==> config.mk <==
export PLATFORM = asap7
export DESIGN_NAME = mc68000_bus_arbiter
export DESIGN_NICKNAME = d
export VERILOG_FILES = /design/src/rtl/mc68000_bus_pkg.sv /design/src/rtl/mc68000_bus_arbiter_rr_pick.sv /design/src/rtl/mc68000_bus_arbiter.sv
export SDC_FILE = /design/constraint.sdc
export NUM_CORES = 1
export LEC_CHECK = 0
export BUFFER_PORTS_ARGS = -buffer_cell BUFx2_ASAP7_75t_R
export CORE_ASPECT_RATIO = 0.9
export CORE_MARGIN = 0.75
export CORE_UTILIZATION = 60
export CORNER = BC
export CTS_CLUSTER_DIAMETER = 8
export CTS_CLUSTER_SIZE = 24
export DETAILED_ROUTE_END_ITERATION = 10
export MAX_ROUTING_LAYER = M5
export PLACE_DENSITY = 0.9
export SETUP_SLACK_MARGIN = 50.0
export SYNTH_ARGS = -nofsm -noshare
export SYNTH_HDL_FRONTEND = slang
export SYNTH_SLANG_ARGS = --single-unit
==> constraint.sdc <==
# times in ps, capacitances in fF
create_clock -name clk -period 235 [get_ports clk]
set_input_delay 0 -clock clk [delete_from_list [all_inputs] [get_ports clk]]
set_output_delay 0 -clock clk [all_outputs]
set_load 1 [all_outputs]
==> src/rtl/mc68000_bus_pkg.sv <==
`default_nettype none
// ============================================================================
// Module   : mc68000_bus_pkg
// Brief    : Shared state encoding and limits for the mc68000 bus arbiter.
// Revision : 1.0 - initial release
// ============================================================================
package mc68000_bus_pkg;

    localparam int c_max_n_req = 8;

    typedef enum logic [2:0] {
        IDLE     = 3'd0,
        REQ      = 3'd1,
        WAIT_BUS = 3'd2,
        OWN      = 3'd3,
        REL      = 3'd4
    } arb_state_t;

endpackage
`default_nettype wire

==> src/rtl/mc68000_bus_arbiter_rr_pick.sv <==
`default_nettype none
// ============================================================================
// Module   : rr_pick
// Brief    : Combinational round-robin picker; first set bit at or above ptr.
// Revision : 1.0 - initial release
// ============================================================================
module rr_pick
    import mc68000_bus_pkg::*;
#(
    parameter int N_REQ = 2,
    parameter int OW    = 1
) (
    input  logic [N_REQ-1:0] req,
    input  logic [OW-1:0]    ptr,
    output logic [OW-1:0]    idx,
    output logic             any
);

    localparam logic [OW:0] c_n = (OW+1)'(N_REQ);

    logic [2*N_REQ-1:0] w_dbl;
    logic [N_REQ-1:0]   w_rot;
    logic [OW-1:0]      w_off;
    logic [OW:0]        w_sum;

    // Rotating a doubled vector puts index ptr at bit 0, so the lowest set
    // bit gives the distance from ptr to the winner.
    assign w_dbl = {req, req} >> ptr;
    assign w_rot = w_dbl[N_REQ-1:0];

    always_comb begin
        w_off = '0;
        for (int i = N_REQ - 1; i >= 0; i--) begin
            if (w_rot[i]) begin
                w_off = OW'(i);
            end
        end
    end

    assign w_sum = {1'b0, ptr} + {1'b0, w_off};
    assign idx   = (w_sum >= c_n) ? OW'(w_sum - c_n) : w_sum[OW-1:0];
    assign any   = |req;

endmodule
`default_nettype wire

==> src/rtl/mc68000_bus_arbiter.sv <==
`default_nettype none
// ============================================================================
// Module   : mc68000_bus_arbiter
// Brief    : Round-robin BR/BG/BGACK bus-mastership arbiter with hold limit.
// Revision : 1.0 - initial release
// ============================================================================
module mc68000_bus_arbiter
    import mc68000_bus_pkg::*;
#(
    parameter int N_REQ   = 2,
    parameter int TIMEOUT = 200,
    parameter int OW      = (N_REQ > 1) ? $clog2(N_REQ) : 1
) (
    input  logic             clk,
    input  logic             reset_n,
    input  logic [N_REQ-1:0] req_n,
    output logic [N_REQ-1:0] gnt_n,
    output logic             cpu_br_n,
    input  logic             cpu_bg_n,
    input  logic             as_n,
    output logic             bgack_n,
    output logic [OW-1:0]    owner,
    output logic             timeout
);

    localparam logic [15:0]   c_cnt_last = 16'(TIMEOUT - 1);
    localparam logic [OW-1:0] c_last_idx = OW'(N_REQ - 1);

    arb_state_t       r_state, w_state_nxt;
    logic [OW-1:0]    r_owner, w_owner_nxt;
    logic [OW-1:0]    r_ptr, w_ptr_nxt;
    logic [15:0]      r_cnt, w_cnt_nxt;
    logic [N_REQ-1:0] r_gnt_n, w_gnt_n_nxt;
    logic             r_br_n, w_br_n_nxt;
    logic             r_bgack_n, w_bgack_n_nxt;
    logic             r_timeout, w_timeout_nxt;
    logic [OW-1:0]    w_pick;
    logic             w_any;
    logic             w_owner_drop;
    logic [OW-1:0]    w_ptr_inc;

    rr_pick #(
        .N_REQ (N_REQ),
        .OW    (OW)
    ) u_rr_pick (
        .req (~req_n),
        .ptr (r_ptr),
        .idx (w_pick),
        .any (w_any)
    );

    assign w_owner_drop = req_n[r_owner];
    assign w_ptr_inc    = (r_owner == c_last_idx) ? '0 : r_owner + 1'b1;

    always_comb begin
        w_state_nxt   = r_state;
        w_owner_nxt   = r_owner;
        w_ptr_nxt     = r_ptr;
        w_cnt_nxt     = r_cnt;
        w_gnt_n_nxt   = r_gnt_n;
        w_br_n_nxt    = r_br_n;
        w_bgack_n_nxt = r_bgack_n;
        w_timeout_nxt = 1'b0;
        case (r_state)
            IDLE: begin
                if (w_any) begin
                    w_owner_nxt = w_pick;
                    w_br_n_nxt  = 1'b0;
                    w_state_nxt = REQ;
                end
            end
            REQ: begin
                if (w_owner_drop) begin
                    w_br_n_nxt  = 1'b1;
                    w_state_nxt = IDLE;
                end else if (!cpu_bg_n) begin
                    w_state_nxt = WAIT_BUS;
                end
            end
            WAIT_BUS: begin
                // Wait for the CPU to finish any cycle in flight; no hold limit here.
                if (w_owner_drop) begin
                    w_br_n_nxt  = 1'b1;
                    w_state_nxt = IDLE;
                end else if (as_n) begin
                    w_bgack_n_nxt = 1'b0;
                    w_br_n_nxt    = 1'b1;
                    w_gnt_n_nxt   = ~(N_REQ'(1) << r_owner);
                    w_cnt_nxt     = '0;
                    w_state_nxt   = OWN;
                end
            end
            OWN: begin
                w_cnt_nxt = r_cnt + 16'd1;
                if (w_owner_drop || (r_cnt == c_cnt_last)) begin
                    w_timeout_nxt = !w_owner_drop;
                    w_gnt_n_nxt   = '1;
                    w_bgack_n_nxt = 1'b1;
                    w_ptr_nxt     = w_ptr_inc;
                    w_state_nxt   = REL;
                end
            end
            REL: begin
                w_state_nxt = IDLE;
            end
            default: begin
                w_state_nxt = IDLE;
            end
        endcase
    end

    always_ff @(posedge clk or negedge reset_n) begin
        if (!reset_n) begin
            r_state   <= IDLE;
            r_owner   <= '0;
            r_ptr     <= '0;
            r_cnt     <= '0;
            r_gnt_n   <= '1;
            r_br_n    <= 1'b1;
            r_bgack_n <= 1'b1;
            r_timeout <= 1'b0;
        end else begin
            r_state   <= w_state_nxt;
            r_owner   <= w_owner_nxt;
            r_ptr     <= w_ptr_nxt;
            r_cnt     <= w_cnt_nxt;
            r_gnt_n   <= w_gnt_n_nxt;
            r_br_n    <= w_br_n_nxt;
            r_bgack_n <= w_bgack_n_nxt;
            r_timeout <= w_timeout_nxt;
        end
    end

    assign gnt_n    = r_gnt_n;
    assign cpu_br_n = r_br_n;
    assign bgack_n  = r_bgack_n;
    assign owner    = r_owner;
    assign timeout  = r_timeout;

endmodule
`default_nettype wire

==> asap7_excerpts/config.mk <==
# Excerpt of asap7/config.mk
# A value set with ?= is a default, which the design's own settings replace.
export DONT_USE_CELLS          = *x1p*_ASAP7* *xp*_ASAP7*
export DONT_USE_CELLS          += SDF* ICG*
export MIN_ROUTING_LAYER       ?= M2
export MIN_CLK_ROUTING_LAYER   ?= M4
export MAX_ROUTING_LAYER       ?= M7
==> asap7_excerpts/tech.lef <==
# Excerpt of asap7/lef/asap7_tech_1x_201209.lef
LAYER M1
  TYPE ROUTING ;
  DIRECTION VERTICAL ;
  PITCH 0.036 ;
  WIDTH 0.018 ;
END M1
LAYER M2
  TYPE ROUTING ;
  DIRECTION HORIZONTAL ;
  WIDTH 0.018 ;
  PITCH 0.045 0.036 ;
END M2
LAYER M3
  TYPE ROUTING ;
  DIRECTION VERTICAL ;
  PITCH 0.036 ;
  WIDTH 0.018 ;
END M3
LAYER M4
  TYPE ROUTING ;
  DIRECTION HORIZONTAL ;
  PITCH 0.048 ;
  WIDTH 0.024 ;
END M4
LAYER M5
  TYPE ROUTING ;
  DIRECTION VERTICAL ;
  PITCH 0.048 ;
  WIDTH 0.024 ;
END M5
LAYER M6
  TYPE ROUTING ;
  DIRECTION HORIZONTAL ;
  PITCH 0.064 ;
  WIDTH 0.032 ;
END M6
LAYER M7
  TYPE ROUTING ;
  DIRECTION VERTICAL ;
  PITCH 0.064 ;
  WIDTH 0.032 ;
  TYPE ROUTING ;
  DIRECTION VERTICAL ;
END M7
# Excerpt of asap7/lef/asap7sc7p5t_28_R_1x_220121a.lef
SITE asap7sc7p5t
  CLASS CORE ;
  SIZE 0.054 BY 0.270 ;
END asap7sc7p5t
==> asap7_excerpts/setRC.tcl <==
# Excerpt of asap7/setRC.tcl
# kohm/um and fF/um, for estimates until the routed wires are extracted.
set_layer_rc -layer M2 -resistance 4.62311E-02 -capacitance 1.84542E-01
set_layer_rc -layer M3 -resistance 3.63251E-02 -capacitance 1.53955E-01
set_layer_rc -layer M4 -resistance 2.03083E-02 -capacitance 1.89434E-01
set_layer_rc -layer M5 -resistance 1.93005E-02 -capacitance 1.71593E-01
set_layer_rc -layer M6 -resistance 1.18619E-02 -capacitance 1.76146E-01
set_layer_rc -layer M7 -resistance 1.25311E-02 -capacitance 1.47030E-01
set_wire_rc -signal -resistance 3.23151E-02 -capacitance 1.73323E-01
set_wire_rc -clock -resistance 5.13971E-02 -capacitance 1.44549E-01
==> asap7_excerpts/cells.lib <==
/* An excerpt, not the whole library; the values are those that the flow read. Cells: for some kinds
   of gate, the type with the most instances after synthesis of run 1. Some cells of the worst setup
   path after layout of run 1 are included. Some of that path's arcs have their delay table, with
   only the index points near the path's slews and loads. Of an arc's conditions, only those that
   set its delay on the path are kept. Further tables are examples, with their first few index
   points only. All files have the units and conditions of the first. Other cells, attributes and
   tables are omitted. */
/* asap7/lib/NLDM/asap7sc7p5t_AO_RVT_FF_nldm_211120.lib.gz */
library (asap7sc7p5t_AO_RVT_FF_nldm_211120) {
  delay_model : table_lookup;
  capacitive_load_unit (1,ff);
  leakage_power_unit : "1pW";
  time_unit : "1ps";
  voltage_unit : "1V";
  nom_temperature : 0;
  nom_voltage : 0.77;
  operating_conditions (PVT_0P77V_0C) {
    process : 1;
    temperature : 0;
    voltage : 0.77;
  }
  lu_table_template (delay_template_7x7_x1) {
    variable_1 : input_net_transition;
    variable_2 : total_output_net_capacitance;
  }
  cell (AO21x1_ASAP7_75t_R) {
    area : 0.08748;
    leakage_power () {
      value : 82.0151;
    }
    pin (Y) {
      direction : output;
      function : "(A1 * A2) + (B)";
    }
    pin (A1) {
      direction : input;
      capacitance : 0.620008;
    }
    pin (A2) {
      direction : input;
      capacitance : 0.634173;
    }
    pin (B) {
      direction : input;
      capacitance : 0.634463;
    }
  }
  cell (AOI22x1_ASAP7_75t_R) {
    area : 0.1458;
    pin (Y) {
      direction : output;
      function : "(!A1 * !B1) + (!A1 * !B2) + (!A2 * !B1) + (!A2 * !B2)";
      timing () {
        related_pin : "B1";
        timing_sense : negative_unate;
        timing_type : combinational;
        when : "(!A1 * A2 * B2)";
        cell_rise (delay_template_7x7_x1) {
          index_1 ("10, 20");
          index_2 ("0.72, 1.44");
          values ( \
            "10.5773, 12.4419", \
            "12.6833, 14.7445" \
          );
        }
      }
    }
    pin (A1) {
      direction : input;
      capacitance : 1.19891;
    }
    pin (A2) {
      direction : input;
      capacitance : 1.33496;
    }
    pin (B1) {
      direction : input;
      capacitance : 1.10319;
    }
    pin (B2) {
      direction : input;
      capacitance : 1.24856;
    }
  }
}
/* asap7/lib/NLDM/asap7sc7p5t_INVBUF_RVT_FF_nldm_220122.lib.gz */
library (asap7sc7p5t_INVBUF_RVT_FF_nldm_211120) {
  lu_table_template (delay_template_7x7_x1) {
    variable_1 : input_net_transition;
    variable_2 : total_output_net_capacitance;
  }
  cell (BUFx3_ASAP7_75t_R) {
    area : 0.08748;
    pin (Y) {
      direction : output;
      function : "A";
      timing () {
        related_pin : "A";
        timing_sense : positive_unate;
        timing_type : combinational;
        cell_fall (delay_template_7x7_x1) {
          index_1 ("20, 40");
          index_2 ("1.44, 2.88");
          values ( \
            "16.8735, 18.4813", \
            "21.4569, 23.1935" \
          );
        }
      }
    }
    pin (A) {
      direction : input;
      capacitance : 0.693513;
    }
  }
  cell (INVx1_ASAP7_75t_R) {
    area : 0.04374;
    leakage_power () {
      value : 32.6162;
    }
    pin (Y) {
      direction : output;
      function : "!A";
    }
    pin (A) {
      direction : input;
      capacitance : 0.683716;
    }
  }
}
/* asap7/lib/NLDM/asap7sc7p5t_OA_RVT_FF_nldm_211120.lib.gz */
library (asap7sc7p5t_OA_RVT_FF_nldm_211120) {
  cell (OAI21x1_ASAP7_75t_R) {
    area : 0.11664;
    leakage_power () {
      value : 91.5746;
    }
    pin (Y) {
      direction : output;
      function : "(!A1 * !A2) + (!B)";
    }
    pin (A1) {
      direction : input;
      capacitance : 1.23921;
    }
    pin (A2) {
      direction : input;
      capacitance : 1.07892;
    }
    pin (B) {
      direction : input;
      capacitance : 1.37889;
    }
  }
}
/* asap7/lib/NLDM/asap7sc7p5t_SIMPLE_RVT_FF_nldm_211120.lib.gz */
library (asap7sc7p5t_SIMPLE_RVT_FF_nldm_250407) {
  lu_table_template (delay_template_7x7) {
    variable_1 : input_net_transition;
    variable_2 : total_output_net_capacitance;
  }
  cell (AND3x1_ASAP7_75t_R) {
    area : 0.08748;
    cell_leakage_power : 64.4823;
    leakage_power () {
      value : 64.4823;
    }
    pin (Y) {
      direction : output;
      function : "(A * B * C)";
    }
    pin (A) {
      direction : input;
      capacitance : 0.653322;
    }
    pin (B) {
      direction : input;
      capacitance : 0.612447;
    }
    pin (C) {
      direction : input;
      capacitance : 0.645417;
    }
  }
  cell (AND5x1_ASAP7_75t_R) {
    area : 0.11664;
    pin (Y) {
      direction : output;
      function : "(A * B * C * D * E)";
      timing () {
        related_pin : "E";
        timing_sense : positive_unate;
        timing_type : combinational;
        cell_rise (delay_template_7x7) {
          index_1 ("5, 10, 20");
          index_2 ("5.76, 11.52, 23.04");
          values ( \
            "43.2578, 59.1709, 89.6439", \
            "43.8972, 59.8088, 90.289", \
            "44.9093, 60.8201, 91.3055" \
          );
        }
      }
    }
    pin (A) {
      direction : input;
      capacitance : 0.565781;
    }
    pin (B) {
      direction : input;
      capacitance : 0.521039;
    }
    pin (C) {
      direction : input;
      capacitance : 0.519626;
    }
    pin (D) {
      direction : input;
      capacitance : 0.519304;
    }
    pin (E) {
      direction : input;
      capacitance : 0.560405;
    }
  }
  cell (NAND3x1_ASAP7_75t_R) {
    area : 0.16038;
    pin (Y) {
      direction : output;
      function : "(!A) + (!B) + (!C)";
      timing () {
        related_pin : "C";
        timing_sense : negative_unate;
        timing_type : combinational;
        cell_fall (delay_template_7x7) {
          index_1 ("10, 20, 40");
          index_2 ("2.88, 5.76");
          values ( \
            "12.0275, 17.721", \
            "13.3538, 19.1891", \
            "15.084, 21.3858" \
          );
        }
      }
    }
    pin (A) {
      direction : input;
      capacitance : 1.42068;
    }
    pin (B) {
      direction : input;
      capacitance : 1.38196;
    }
    pin (C) {
      direction : input;
      capacitance : 1.33341;
    }
  }
}
/* asap7/lib/NLDM/asap7sc7p5t_SEQ_RVT_FF_nldm_220123.lib */
library (asap7sc7p5t_SEQ_RVT_FF_nldm_220123) {
  lu_table_template (delay_template_7x7) {
    variable_1 : input_net_transition;
    variable_2 : total_output_net_capacitance;
  }
  power_lut_template (passive_power_template_7x1) {
    variable_1 : input_transition_time;
  }
  cell (DFFASRHQNx1_ASAP7_75t_R) {
    area : 0.37908;
    leakage_power () {
      value : 190.671;
    }
    pin (QN) {
      direction : output;
      function : "IQN";
      timing () {
        related_pin : "CLK";
        timing_sense : non_unate;
        timing_type : rising_edge;
        cell_fall (delay_template_7x7) {
          index_1 ("10, 20, 40, 80");
          index_2 ("1.44, 2.88, 5.76");
          values ( \
            "41.9779, 48.2945, 57.9249", \
            "44.7739, 51.0991, 60.73", \
            "48.9207, 55.2367, 64.8754", \
            "54.4289, 60.7485, 70.3828" \
          );
        }
      }
    }
    pin (CLK) {
      direction : input;
      capacitance : 0.503152;
      internal_power () {
        when : "(!D * !RESETN * !SETN * !QN)";
        rise_power (passive_power_template_7x1) {
          index_1 ("5, 10");
          values ( \
            "0.3345, 0.32966" \
          );
        }
      }
    }
    pin (D) {
      direction : input;
      capacitance : 0.623429;
    }
    pin (RESETN) {
      direction : input;
      capacitance : 0.802909;
    }
    pin (SETN) {
      direction : input;
      capacitance : 1.16446;
    }
    ff (IQN,IQNN) {
      clear : "!SETN";
      clocked_on : "CLK";
      next_state : "!D";
      preset : "!RESETN";
    }
  }
}
# The excerpt's cells in the synthesized netlist of run 1
# synth_cell_usage
cell	n	total_area_um2
DFFASRHQNx1	26	9.856
INVx1	18	0.787
AO21x1	12	1.050
AND3x1	11	0.962
OAI21x1	10	1.166
NAND3x1	2	0.321
AOI22x1	2	0.292
AND5x1	2	0.233
BUFx3	2	0.175
other types (30)	84	9.083
total	169	23.926

# Cell delays on the worst setup path of the routed design of run 1
# Extracted parasitics: loads include the wires, and delays are computed at the effective capacitance, not at the whole load.
# layout_launch
kind	register to register
launch_clk_at_ps	37.1
# layout_arcs
cell	pins	edges	input_wire_delay_ps	input_transition_ps	output_load_fF	cell_delay_ps	t_out_ps
DFFASRHQNx1	CLK -> QN	rise -> fall	0.0	31.4	3.92	56.6	93.7
BUFx3	A -> Y	fall -> fall	0.6	33.5	2.03	20.6	114.9
NOR2x1	A -> Y	fall -> rise	0.2	7.8	0.94	8.1	123.2
AND5x1	E -> Y	rise -> rise	0.1	9.1	2.63	35.0	158.3
NAND3x1	C -> Y	rise -> fall	0.5	23.5	5.09	18.0	176.8
AO21x1	A2 -> Y	fall -> fall	0.6	29.5	2.89	25.1	202.5
AOI22x1	B1 -> Y	fall -> rise	0.4	18.3	1.05	13.2	216.1
# layout_path_end
arrival_ps	216.3
required_time_ps	259.3
slack_ps	43.0

==> reports/metrics.cfg, run 1 <==
[layout]
areaGrowthSynthToFinish_pct=22.2
nets=240
register_area_um2=9.86
diodes=0
layout_common_cells=BUFx3, DFFASRHQNx1, TIEHIx1, BUFx2, INVx1
multi_input_comb_area_um2=11.8
drive_above_1_share_pct=36.9
fillerInstances=157
final_common_cell=BUFx3
fin_util_pct=77.7

[logic_synthesis]
synth-xor-area-share_pct=0.670
synth_area_leaders=DFFASRHQNx1, OAI21x1, AO21x1
netlist_instances=169
syn_avg_cell_area_um2=0.142
synth-compound-area-share_pct=22.1
syn_area_um2=23.9
yosys_warnings=1
yosys.area.top_type=DFFASRHQNx1
synth_comb_area_leader=simple AND/OR/NAND/NOR gates
ys_types=39
synthSimpleGateAreaFrac_pct=26.6
synth-seq-cells=26
synth_fa_ha_area_share_pct=0
synth_top_area_share_pct=41.2
ys_seq_area_share_pct=41.2

[clocking]
clock-root-buffer=BUFx2
clock_latency_ps=37
cts_num_sinks=26
cts_tree=built
cts.clk_slew.worst_paths_ps=31
cts.path.max_buffers=2
cts_buffers=3
cts_max_level=1

[floorplanning]
core-area_um2=37.7
pin_count=12
initial_core_util_pct=63.5
die-area_um2=61.1
die_h_um=7.49
die_width_um=8.16
rows=21

[routing]
drtPass1Iterations=3
vias_per_cell=6.73
routed_wl_um=493
routedWlPerCell_um=1.79
drtIter0Drc=63
vias=1852
drc_errors=0
antenna_left=0

[sta]
finalWorstSetupSlack_ps=43.0
worst_pin_slew_ps=94.0
max_slew_margin_pct=70.6
setup-tns-final_ps=0
period_needed_ps=192
final_max_slew_viol_count=0
finalHoldViolCount=0
skew_ps=3.62
finalCritPeriodShare_pct=81.7
grt_setup_unrepaired=true
timing.fmax_mhz=5210
finalSetupViolCount=0
holdWs_ps=0.896

[grt]
gr-max-usage-layer=M2
use_m4_pct=1.90
grt_max_degree=27
grt_use_total_pct=12.1
grt-ovfl-total=0
grtUsagem2_pct=22.1
use_m3_pct=18.9
grt_first_pass_wirelength_um=742
grt_pass1_vias=1627

[flow_run]
drv_cap=0

[place]
gp_congestion=0.555
dp_hpwl_um=297
port_buffers=11
dp_worst_setup_slack_ps=27.8

[worst_setup_path]
regToRegStartpoint=r_cnt[6]
critPathCaptureType=register
worstReg2RegEnd=gnt_n[0]
crit_fanout=6
critPathLaunchType=register
crit_required_ps=259
path_class=register to register
ff2ff_path_depth=6
ff2ff_setup_slack_ps=43
worst-endpoint-arrival_ps=216

[power]
power.leakage_nw=15.8
ir_drop_mv=10.0
power_density_mw_per_mm2=27700

[outcome]
status=finished, final reports clean

[worst_hold_path]
hold_class=primary input to asynchronous set/reset pin

==> layer usage <==
| layer | vias to the layer above | wire, um |
|---|---|---|
| M1 | 695 | - |
| M5 | 0 | 10 |
| M6 | 0 | 0 |
| M7 | - | 0 |
| M4 | 11 | 51 |
| M3 | 137 | 262 |
| M2 | 1009 | 169 |
==> where the power goes <==
group	internal [mW]	switching, mW
combinational	0.237	0.240
clock	0.0367	0.0503
sequential	0.203	0.0431
total	0.477	0.333
==> cell type report <==
class	count	area share [%]
Inverter	21	3.39
Clock buffer	4	1.35
Multi-Input combinational cell	110	40.4
Timing Repair Buffer	46	13.1
Sequential cell	26	33.7
Tie cell	26	3.89
Tap cell	42	4.19
==> cell usage after synthesis, drive strengths merged <==
master,count
AO21,13
AO32,2
AO31,1
AND5,3
AND3,11
NOR2,6
AO221,1
OR3,10
NOR3,2
XOR2,1
AOI22,2
OAI21,10
OA211,2
AO211,1
OR4,4
DFFASRHQN,26
TIEHI,1
AOI21,5
OR5,3
NAND2,5
OA21,10
INV,21
AND2,5
BUF,11
AND4,5
NAND3,2
OR2,6
==> cells by family after synthesis <==
logic type             after synthesis
AO/OA/AOI/OAI                       47
XOR/XNOR                             1
buffers and inverters               32
flip-flops                          26
other                                1
AND/OR/NAND/NOR                     62
==> flip-flops by register name, indices dropped and copies added (netlist names) <==
| signal | cells |
|---|---|
| r_cnt | 16 |
| r_state | 3 |
| gnt_n | 2 |
| bgack_n | 1 |
| cpu_br_n | 1 |
| owner | 1 |
| r_ptr | 1 |
| timeout | 1 |
==> how the worst max path moves through the flow <==
stage,slack (ps),endpoint,start
detailed placement,28,r_cnt[5],owner
CTS,50,r_cnt[5],owner
floorplan,51,r_cnt[11],r_cnt[1]
global route,40,gnt_n[0],r_cnt[6]
finish,43,gnt_n[0],r_cnt[6]
global placement,32,r_cnt[5],owner
==> worst max-delay path: stages (launching register included) <==
cell and delay, ps:
DFFASRHQNx1 57, BUFx3 21, NOR2x1 8, AND5x1 35
NAND3x1 18, AO21x1 25, AOI22x1 13
==> repair_timing <==
item                       CTS  global route
setup endpoints to repair   20            11
pin swaps                    2            10
resized for setup            1             1
setup buffers               12             8
cloned                       0             1
hold endpoints to repair    29             1
hold buffers                 6             1
==> stage by stage <==
stage / instance area (um2) / cells / power, mW
after floorplan: 25.0 / 194 / 0.615
after global placement: 26.4 / 243 / 0.638
after detailed placement: 26.4 / 243 / 0.646
after CTS: 28.4 / 265 / 0.778
after global routing: 29.2 / 275 / 0.833
final: 29.2 / 275 / 0.810
Power figures use the tool's default switching activity.
==> run 2: changes to the inputs <==
ABC_AREA = 1   (was default)
CORE_UTILIZATION = 55   (was 60)
PLACE_DENSITY = 0.87   (was 0.9)
clock period = 165 ps   (was 235 ps; I/O delays follow)
==> reports/metrics.cfg, run 2 <==
[grt]
grt_use_total_pct=12.6
grt_max_degree=27
grt-ovfl-total=0
grt_pass1_vias=1918
grt_first_pass_wirelength_um=873

[layout]
top_register=r_cnt
drive_above_1_share_pct=41.1
nets=311
register_area_um2=9.86
areaGrowthSynthToFinish_pct=41.0
largest_reg_flops=16
fillerInstances=180
diodes=0
fin_util_pct=81.2
final_common_cell=BUFx3
multi_input_comb_area_um2=14.8
layout_common_cells=BUFx3, NAND2x1, INVx1

[routing]
antenna_left=0
vias_per_cell=5.81
routedWlPerCell_um=1.62
drtPass1Iterations=4
drtIter0Drc=23
vias=2035
routed_wl_um=566
drc_errors=0

[logic_synthesis]
synth_comb_area_leader=simple AND/OR/NAND/NOR gates
synth_most_common_cell=NAND2x1
ys_seq_area_share_pct=38.4
synth_top_area_share_pct=38.4
yosys_warnings=1
syn_avg_cell_area_um2=0.127
synthSimpleGateAreaFrac_pct=35.9
synth_area_leaders=DFFASRHQNx1, NAND2x1, NOR2x1
ys_top_cells_by_count=NAND2x1, INVx1, NOR2x1
ys_types=26
netlist_instances=203
synth-xor-area-share_pct=2.50
syn_area_um2=25.7
synth-seq-cells=26
synth-compound-area-share_pct=15.2
synth_fa_ha_area_share_pct=0
yosys.area.top_type=DFFASRHQNx1
asyncSetResetFlopFracSynth_pct=100
ys.flop_type=DFFASRHQNx1

[place]
port_buffers=11
gp_congestion=0.598
dp_hpwl_um=356

[worst_setup_path]
worst-endpoint-arrival_ps=218
critPathLaunchType=register
crit_fanout=4
path_class=register to register
critPathCaptureType=register
ff2ff_path_depth=8
crit_required_ps=199

[floorplanning]
die_width_um=8.70
initial_core_util_pct=57.6
pin_count=12
rows=23
die-area_um2=69.5
core-area_um2=44.6
die_h_um=7.98

[sta]
max_slew_margin_pct=70.3
finalHoldViolCount=0
final_max_slew_viol_count=0
timing.fmax_mhz=5440
period_needed_ps=184
finalWorstSetupSlack_ps=-18.8
holdWs_ps=3.47
finalCritPeriodShare_pct=111
finalSetupViolCount=23
skew_ps=5.21
grt_setup_unrepaired=true
worst_pin_slew_ps=94.9

[clocking]
cts.clk_slew.worst_paths_ps=35
clock_latency_ps=38
cts_buffers=3
cts.path.max_buffers=2
clock-root-buffer=BUFx2
cts_num_sinks=26
cts_tree=built
cts_max_level=1

[power]
power_frac_clock_pct=8.3
seqPwrFrac_pct=26.0
internal-power_mw=0.876
total_power_mw=1.54
ir_drop_mv=13.7
pwr-share-comb_pct=65.7
power.leakage_nw=21.6
p_sw_share_pct=43.0
power_density_mw_per_mm2=42400
net-switching-power_mw=0.660

[outcome]
violations=negative setup slack
status=complete, but fails checks

[worst_hold_path]
hold_class=primary input to asynchronous set/reset pin

[flow_run]
drv_cap=0

-- run 2: logic make-up after synthesis --
group           count (synthesis)
other cells                     1
xor+xnor                        4
compound gates                 35
flops                          26
buf+inv                        40
simple gates                   97
-- run 2: power groups by stage --
stage | registers [mW] | clock network [mW] | logic (mW)
2_1_floorplan | 0.419 | 0 | 0.546
3_3_place_gp | 0.406 | 0 | 0.818
3_5_place_dp | 0.407 | 0 | 0.828
4_1_cts | 0.398 | 0.125 | 0.928
5_1_grt | 0.405 | 0.134 | 1.05
6_report | 0.400 | 0.127 | 1.01
-- run 2: through the flow --
| step | std cells | setup slack, ps | instance area, um2 | TNS (ps) |
|---|---|---|---|---|
| global route | 350 | -22.3 | 36.2 | -371 |
| detailed placement | 325 | -15.7 | 32.5 | -132 |
| floorplan | 228 | -31.6 | 26.8 | -401 |
| finish | 350 | -18.8 | 36.2 | -260 |
| CTS | 346 | -13.2 | 35.2 | -182 |
| global placement | 325 | -11.8 | 32.5 | -105 |
-- run 2: final cells by class --
cell class,count,area share (%)
Sequential cell,26,27.2
Clock buffer,4,1.09
Tie cell,26,3.14
Inverter,38,5.07
Tap cell,46,3.70
Multi-Input combinational cell,136,40.8
Timing Repair Buffer,74,19.0
-- run 2: timing repair --
item / CTS / global route
setup endpoints to repair: 27 / 28
endpoints found under the hold margin: 30 / 0
setup buffers: 8 / 4
resized for setup: 16 / 21
pin swaps: 24 / 19
hold buffers: 9 / 0
-- run 2: metal layers --
metal,track usage [%],routed length [um],vias up
M1,-,-,797
M2,23.2,205,1095
M3,20.1,306,132
M4,1.65,43,11
M5,1.83,9,0
M6,-,0,0
M7,-,0,-
-- run 2: path summary, 6_finish.rpt --
path | slack (ps) | endpoint | startpoint
max | -19 | gnt_n[1] | owner
min | 3 | r_cnt[0] | reset_n
max reg2reg | -19 | gnt_n[1] | owner
min reg2reg | 40 | gnt_n[0] | gnt_n[0]
max in group asynchronous | 110 | gnt_n[1] | reset_n
min in group clk | 5 | cpu_br_n | req_n[1]
-- run 2: critical path, stage by stage (launching register included) --
cell and delay [ps]:
DFFASRHQNx1 59, NAND2x2 14, OAI21x1 12, BUFx3 21, BUFx6f 15, AOI21x1 12
NOR2x1 20, NOR2x1 14, OAI21x1 10
==> run 3: changes to the inputs <==
ABC_AREA = 0   (was 1)
CORE_UTILIZATION = 54   (was 55)
PLACE_DENSITY = 0.86   (was 0.87)
SKIP_LAST_GASP = 1   (was default)
SLEW_MARGIN = 20   (was default)
==> reports/metrics.cfg, run 3 (synthesized netlist as in run 1, its figures left out) <==
[sta]
max_slew_margin_pct=70.2
finalHoldViolCount=0
grt_setup_unrepaired=true
finalSetupViolCount=26
worst_pin_slew_ps=95.5
final_max_slew_viol_count=0
period_needed_ps=186
setup-tns-final_ps=-369
skew_ps=3.76
finalCritPeriodShare_pct=113
holdWs_ps=0.577
finalWorstSetupSlack_ps=-21.3
timing.fmax_mhz=5370

[clocking]
clock_latency_ps=38
cts.clk_slew.worst_paths_ps=32
cts_num_sinks=26
cts_buffers=3
cts_tree=built
cts.path.max_buffers=2
cts_max_level=1
clock-root-buffer=BUFx2

[worst_hold_path]
min-delay-start=cpu_bg_n
hold_class=primary input to register

[layout]
fin_area_um2=33.0
fin_util_pct=76.3
areaGrowthSynthToFinish_pct=38.0
fillerInstances=174
multi_input_comb_area_um2=12.0
layout_common_cells=BUFx3, DFFASRHQNx1, TIEHIx1, BUFx2, INVx1
top_register=r_cnt
final_common_cell=BUFx3
nets=273
drive_above_1_share_pct=46.2
register_area_um2=9.86
largest_reg_flops=16
stdcell_count=312
diodes=0

[grt]
grt_first_pass_wirelength_um=828
grt_max_degree=27
grt_use_total_pct=13.1
grt_pass1_vias=1849
grt-ovfl-total=0

[routing]
antenna_left=0
drtIter0Drc=25
vias_per_cell=6.33
vias=1975
routedWlPerCell_um=1.66
drtPass1Iterations=3
drc_errors=0
routed_wl_um=519

[power]
pwr-share-comb_pct=67.7
power.leakage_nw=20.0
net-switching-power_mw=0.532
p_sw_share_pct=38.7
ir_drop_mv=14.9
power_density_mw_per_mm2=41600
internal-power_mw=0.842
power_frac_clock_pct=7.4
seqPwrFrac_pct=24.9

[worst_setup_path]
critPathCaptureType=register
startpoint=owner
worst-endpoint-arrival_ps=211
regToRegStartpoint=owner
crit_required_ps=190
path_delay_family=compound AO/OA/AOI/OAI gates
cpMaxStageDelayCell=DFFASRHQNx1
critPathLaunchType=register
path_class=register to register
cpPeakStageDelay_ps=57
cp_num_buf_inv=1
crit_chain=NAND2x2 > OA211x2 > OAI21x1 > BUFx6f > OR3x1 > AO32x1
crit_fanout=8

[floorplanning]
core-area_um2=43.3
rows=23
die_width_um=8.52
initial_core_util_pct=55.3
die_h_um=7.81
pin_count=12
die-area_um2=66.5

[place]
dp_hpwl_um=353
gp_congestion=0.601
placedCellCount=280
place_area_um2=29.7
port_buffers=11

[outcome]
status=complete, but fails checks
violations=negative setup slack

[flow_run]
drv_cap=0

## run 3: changes by cell type in the layout (fill, tap and decap cells not counted), moves of 8 or more
cell     change
NOR2x1      -20
NAND2x1     -27
NAND2x2     -12
INVx1       -11
NOR2x2       -8
BUFx3        +9
## run 3: routing by layer
layer / wire (um) / global-route usage [%]
M7: 0 / -
M4: 45 / 1.87
M2: 173 / 21.9
M3: 288 / 22.1
M5: 12 / 2.58
M6: 0 / -
## run 3: worst register-to-register path, stage delays in order, from the launching register on
cell and delay (ps):
DFFASRHQNx1 57, NAND2x2 9, OA211x2 30, OAI21x1 26, BUFx6f 22, OR3x1 13, AO32x1 18
## run 3: metrics by stage
step	power (mW)	setup WS [ps]
global placement	1.07	-16.1
detailed placement	1.08	-19.0
floorplan	0.902	-19.2
global route	1.42	-24.9
finish	1.37	-21.3
CTS	1.30	-16.5
## run 3: layout make-up
cell class                      count  area share (%)
Tap cell                           46            4.06
Clock buffer                        3           0.662
Clock inverter                      1           0.221
Multi-Input combinational cell    110            36.4
Tie cell                           26            3.44
Timing Repair Buffer               79            22.2
Sequential cell                    26            29.8
Inverter                           21            3.18
## run 3: final timing paths
check,end,slack (ps),cells after the start
setup reg to reg,r_cnt[3],-21,6
max in group asynchronous,bgack_n,114,4
setup / recovery,r_cnt[3],-21,6
min in group asynchronous,r_state[2],6,4
hold / removal,r_state[0],0.6,4
hold reg to reg,r_ptr,40,1
## run 3: timing repair
item                                   in CTS  in global routing
hold buffers                                6                  0
gates resized for setup                    12                  5
gates cloned                                0                  0
pin swaps                                  22                 12
endpoints found under the hold margin      29                  0
setup endpoints to repair                  27                 29
setup buffers                              15                  7
## run 3: power groups by stage
stage / clock network [mW] / registers [mW] / logic (mW)
global route: 0.109 / 0.347 / 0.961
CTS: 0.104 / 0.343 / 0.857
detailed placement: 0 / 0.351 / 0.730
finish: 0.102 / 0.342 / 0.930
floorplan: 0 / 0.351 / 0.551
global placement: 0 / 0.349 / 0.719
